$ cat src/rtl/instruction_bank.sv
// Instruction bank: byte-addressed instruction memory with a registered
// one-cycle read port and a byte-serial program load port.
module instruction_bank #(
    parameter int INSTR_WIDTH = 19,
    parameter int DEPTH       = 128,
    parameter int ADDR_WIDTH  = 10,
    parameter int SLOT_SHIFT  = 2,
    parameter int LOAD_BYTES  = 3
) (
    input  logic                   clk,
    input  logic                   reset,
    input  logic                   rd_req,
    input  logic [ADDR_WIDTH-1:0]  rd_addr,
    output logic                   rd_valid,
    output logic [INSTR_WIDTH-1:0] rd_data,
    output logic                   rd_err,
    input  logic                   ld_start,
    input  logic [ADDR_WIDTH-1:0]  ld_base,
    input  logic                   ld_byte_valid,
    input  logic [7:0]             ld_byte,
    output logic                   ld_byte_ready,
    input  logic                   ld_stop,
    output logic                   ld_busy,
    output logic [ADDR_WIDTH-1:0]  ld_count,
    output logic                   ld_overflow
);
    localparam int IDX_W  = $clog2(DEPTH);
    localparam int BCNT_W = $clog2(LOAD_BYTES + 1);
    localparam logic [ADDR_WIDTH:0]   DEPTH_X   = (ADDR_WIDTH + 1)'(DEPTH);
    localparam logic [BCNT_W-1:0]     LAST_BYTE = BCNT_W'(LOAD_BYTES - 1);
    localparam logic [BCNT_W-1:0]     BCNT_ONE  = BCNT_W'(1);
    localparam logic [ADDR_WIDTH-1:0] ONE       = ADDR_WIDTH'(1);

    typedef enum logic [1:0] {IDLE, COLLECT, WRITE} state_e;

    state_e                  state_q, state_d;
    logic [ADDR_WIDTH-1:0]   ptr_q, ptr_d;
    logic [ADDR_WIDTH-1:0]   count_q, count_d;
    logic [BCNT_W-1:0]       bcnt_q, bcnt_d;
    logic [INSTR_WIDTH-1:0]  asm_q, asm_d;
    logic                    ovf_q, ovf_d;
    logic                    rd_valid_q, rd_valid_d;
    logic                    rd_err_q, rd_err_d;
    logic [INSTR_WIDTH-1:0]  rd_data_q, rd_data_d;
    logic                    mem_we;
    logic                    ptr_full;
    logic [ADDR_WIDTH-1:0]   rd_idx;
    logic                    rd_bad;

    // Memory has no reset so a program survives a reset; it powers up cleared.
    logic [INSTR_WIDTH-1:0]  mem_q [DEPTH] = '{default: '0};

    assign ptr_full = ({1'b0, ptr_q} >= DEPTH_X);

    always_comb begin
        state_d = state_q;
        ptr_d   = ptr_q;
        count_d = count_q;
        bcnt_d  = bcnt_q;
        asm_d   = asm_q;
        ovf_d   = ovf_q;
        mem_we  = 1'b0;
        unique case (state_q)
            IDLE: begin
                if (ld_start) begin
                    state_d = COLLECT;
                    ptr_d   = ld_base >> SLOT_SHIFT;
                    count_d = '0;
                    bcnt_d  = '0;
                    ovf_d   = 1'b0;
                end
            end
            COLLECT: begin
                if (ld_stop) begin
                    state_d = IDLE;
                    bcnt_d  = '0;
                end else if (ld_byte_valid) begin
                    // Shifting left drops bits above INSTR_WIDTH as they arrive.
                    asm_d = {asm_q[INSTR_WIDTH-9:0], ld_byte};
                    if (bcnt_q == LAST_BYTE) begin
                        bcnt_d  = '0;
                        state_d = WRITE;
                    end else begin
                        bcnt_d = bcnt_q + BCNT_ONE;
                    end
                end
            end
            WRITE: begin
                if (ptr_full) begin
                    ovf_d   = 1'b1;
                    state_d = IDLE;
                end else begin
                    mem_we  = !reset;
                    ptr_d   = ptr_q + ONE;
                    count_d = count_q + ONE;
                    state_d = ld_stop ? IDLE : COLLECT;
                end
            end
            default: state_d = IDLE;
        endcase
    end

    // Reads are refused while a load owns the memory.
    always_comb begin
        rd_idx     = rd_addr >> SLOT_SHIFT;
        rd_bad     = (|rd_addr[SLOT_SHIFT-1:0]) || ({1'b0, rd_idx} >= DEPTH_X)
                     || (state_q != IDLE);
        rd_valid_d = rd_req;
        rd_err_d   = rd_req && rd_bad;
        rd_data_d  = rd_data_q;
        if (rd_req) begin
            rd_data_d = rd_bad ? '0 : mem_q[rd_idx[IDX_W-1:0]];
        end
    end

    always_ff @(posedge clk) begin
        if (reset) begin
            state_q    <= IDLE;
            ptr_q      <= '0;
            count_q    <= '0;
            bcnt_q     <= '0;
            asm_q      <= '0;
            ovf_q      <= 1'b0;
            rd_valid_q <= 1'b0;
            rd_err_q   <= 1'b0;
            rd_data_q  <= '0;
        end else begin
            state_q    <= state_d;
            ptr_q      <= ptr_d;
            count_q    <= count_d;
            bcnt_q     <= bcnt_d;
            asm_q      <= asm_d;
            ovf_q      <= ovf_d;
            rd_valid_q <= rd_valid_d;
            rd_err_q   <= rd_err_d;
            rd_data_q  <= rd_data_d;
        end
    end

    always_ff @(posedge clk) begin
        if (mem_we) begin
            mem_q[ptr_q[IDX_W-1:0]] <= asm_q;
        end
    end

    assign rd_valid      = rd_valid_q;
    assign rd_err        = rd_err_q;
    assign rd_data       = rd_data_q;
    assign ld_byte_ready = (state_q == COLLECT);
    assign ld_busy       = (state_q != IDLE);
    assign ld_count      = count_q;
    assign ld_overflow   = ovf_q;
endmodule
$ cat config.mk
export PLATFORM = asap7
export DESIGN_NAME = instruction_bank
export DESIGN_NICKNAME = d
export VERILOG_FILES = /design/src/rtl/instruction_bank.sv
export SDC_FILE = /design/constraint.sdc
export NUM_CORES = 2
export LEC_CHECK = 0
export BUFFER_PORTS_ARGS = -buffer_cell BUFx2_ASAP7_75t_R
export CAP_MARGIN = 20
export CORE_AREA = 1.2 1.2 60.4 60.6
export CORNER = TC
export CTS_CLUSTER_DIAMETER = 15
export DETAILED_ROUTE_END_ITERATION = 6
export DIE_AREA = 0 0 61.6 61.8
export PLACE_DENSITY = 0.71
export SLEW_MARGIN = 25
export SYNTH_ARGS = -nofsm -noshare
export SYNTH_HDL_FRONTEND = slang
export SYNTH_SLANG_ARGS = --single-unit
export TNS_END_PERCENT = 10
$ cat constraint.sdc
# times in ps, capacitances in fF
create_clock -name clk -period 560 [get_ports clk]
set_clock_uncertainty 5 [all_clocks]
set_input_delay 84 -clock clk [delete_from_list [all_inputs] [get_ports clk]]
set_output_delay 84 -clock clk [all_outputs]
set_load 0.5 [all_outputs]
==> metrics.txt <==
YS warnings=1; Worst path most repeated cell=BUFx3; # DRC=0; Final Cell Area=0.00180 mm²; minimum clock period=532 ps; post-detailed-route wirelength per cell=3.46 µm; register bit total from synthesis=2497; vias in the first global route=roughly 110k; hold_sp=ld_base[2]; Vias/cell=9.17; remaining global-route overflow=0; GRT Overall Usage=0.141; sum of negative setup slack=0 ps; period utilisation layout=0.949; Antenna Nets Post-Route=0; full die area=0.00381 mm²; Post-Synthesis Cells=13300; most frequent cells in the layout=DFFHQNx1 (2487), NAND2x1 (1703), AOI21x1 (1393); share of cells above drive strength 1=0.342; global-route wire length before repair=66800 µm; clock-pin slew on the worst setup and hold paths=17 ps; Worst Path Arrival=636 ps; status=finished clean; Post-CTS Setup Bufs=0; Hold WS=21.9 ps; fin. max-slew vios=0; Net Count, Synth=13400; worst skew pair latency=126 ps; Site Rows=~220; endpoints failing setup=0; most common cell after layout, fill and taps aside=DFFHQNx1; DR iter-0 viols=2955; TritonCTS clock tree=built; synthesized area per cell=about 0.13 µm²; asr flop ratio synth=0; core area=0.00350 mm²; Distinct cells, synth=42; total CTS buffers=between 100 and 150; hold buffer count at CTS=50; post-cts resize count=0; terminus of the critical flop-to-flop path=mem_q[9][3]; Worst R2R Start=state_q[0]; CP peak stage delay=107 ps; post-synthesis sequential area ratio=0.418; PortBufs=65; drt total wl=46700 µm; Slowest cell on crit path=NAND2x1; Diodes inserted=0; Hold Path Cell Cnt=5; num ports=68; f_max=1.88 GHz; Worst Reg-to-Reg Cells=8; die width=between 60 and 70 µm; synthesized area=0.00174 mm²; placed cells=13200; worst rel slew slack=0.184; VDD IR-drop max=5560 µV; final cell count without fillers=13500; Layout area overhead=3.17%; # H-tree levels=4; clock buffer depth=4; DP HPWL=just under 30000 µm; RSZ-0062 raised after global routing=false; Sink Count=around 2500; fillers=16200; Vias=124000; Hold Path Class=in -> reg; PwrDens=between 6000 and 7000 mW/mm²; Clock Tree Root=BUFx16f; reg-to-reg slack, setup=28 ps; Final GP Congestion=about 0.61; fin nets=12700; Yosys top cell area share=0.418; Data required, critical path=664 ps; CP Capture Type=flop; initial core utilization=0.498; dpl cell area=0.00171 mm²; crit path kind=reg -> reg; DIE HEIGHT=61.8 µm; Max Cap Violations=0; Total Power=between 10 and 15 mW; Hold Path Sink=ptr_q[0]; Leakage=1940 nW; largest net degree at the start of global routing=113; Top FF cell, synth=DFFHQNx1; Max FO, Critical Path=23; largest cells by area after synthesis=DFFHQNx1 (42%), AOI21x1 (9.3%), NAND2x1 (8.6%), OA21x2 (7.3%), AND2x2 (6.8%); Synth area leader=DFFHQNx1; iteration count of the initial detailed-routing pass=6; Worst Tran Pin Value=261 ps; CP Launch Type=flop; cell breakdown of the critical path=INVx2, OR3x1, NOR2x2, BUFx3, AND5x2, NAND2x1, BUFx3, AOI21x1; Hold Vio Cnt, Final=0
==> cell type report <==
type	count	area (µm²)	share of cell area
Clock buffer	216	71.5	0.0398
Clock inverter	29	3.11	0.00173
Inverter	497	22.4	0.0125
Multi-Input combinational cell	9004	889	0.495
Sequential cell	2497	728	0.406
Tap cell	659	19.2	0.0107
Timing Repair Buffer	569	62.6	0.0348
==> stage by stage <==
| stage | util | setup slack, ps |
|---|---|---|
| finish | 0.514 | 28.4 |
| CTS | 0.512 | 53.0 |
| detailed placement | 0.490 | 20.6 |
| global placement | 0.490 | 24.7 |
| global route | 0.514 | 32.5 |
| floorplan | - | 163 |
==> worst max-delay path by stage <==
stage                     startpoint            to
after floorplan           rd_addr[2]   rd_data[10]
after global placement    rd_addr[2]    rd_data[4]
after detailed placement  rd_addr[3]   rd_data[17]
after CTS                 state_q[0]  mem_q[89][4]
after global routing      state_q[0]   mem_q[9][3]
final                     state_q[0]   mem_q[9][3]
==> power by group <==
group          switching [mW]  total [mW]  internal, mW
clock network            1.94        4.79          2.85
registers              0.0149        5.29          5.27
logic                   0.467       0.721         0.253
total                    2.42        10.8          8.38
==> metal layers <==
metal / global-route usage / routed length, µm
M3: 0.290 / 22700
M6: 0.000351 / 25
M2: 0.325 / 16100
M4: 0.0353 / 6120
M7: 0.00109 / 45
M5: 0.0335 / 1750
==> state kept, by name, indices dropped and copies added (netlist names) <==
register,cells
asm_q,19
bcnt_q,2
ld_count,10
ld_overflow,1
mem_q,2432
ptr_q,10
rd_data,19
rd_err,1
rd_valid,1
state_q,2
==> cells in the mapped netlist, types with 10 or more instances <==
cell type	instances
AND2x2	1347
OR3x1	152
OA33x2	25
OAI22x1	52
AO32x1	20
OAI21x1	74
AO21x1	1109
AOI21x1	1393
BUFx6f	10
AO33x2	27
OA21x2	1238
BUFx2	1161
OA211x2	635
DFFHQNx1	2497
NAND2x1	1703
NOR2x1	22
OR2x2	226
NAND2x2	23
OR4x1	31
INVx1	494
AOI211x1	70
AO221x1	74
BUFx3	168
AND3x1	732
AND4x1	18
==> kinds of logic (layout without fill, tap and decap cells) <==
| family | count (synthesis) | count (layout) | synth area share |
|---|---|---|---|
| AO/OA/AOI/OAI | 4732 | 4732 | 0.294 |
| buffers and inverters | 1846 | 1311 | 0.0712 |
| XOR/XNOR | 1 | 1 | 0.000100 |
| flip-flops | 2497 | 2497 | 0.418 |
| AND/OR/NAND/NOR | 4271 | 4271 | 0.217 |
==> worst max-delay path: cells and delay by family (launching register included) <==
| family | cells | cell delay (ps) |
|---|---|---|
| flops | 1 | 76 |
| compound gates | 1 | 19 |
| buf+inv | 3 | 116 |
| simple gates | 4 | 265 |
Note: power is estimated with default switching activity, not from simulation.
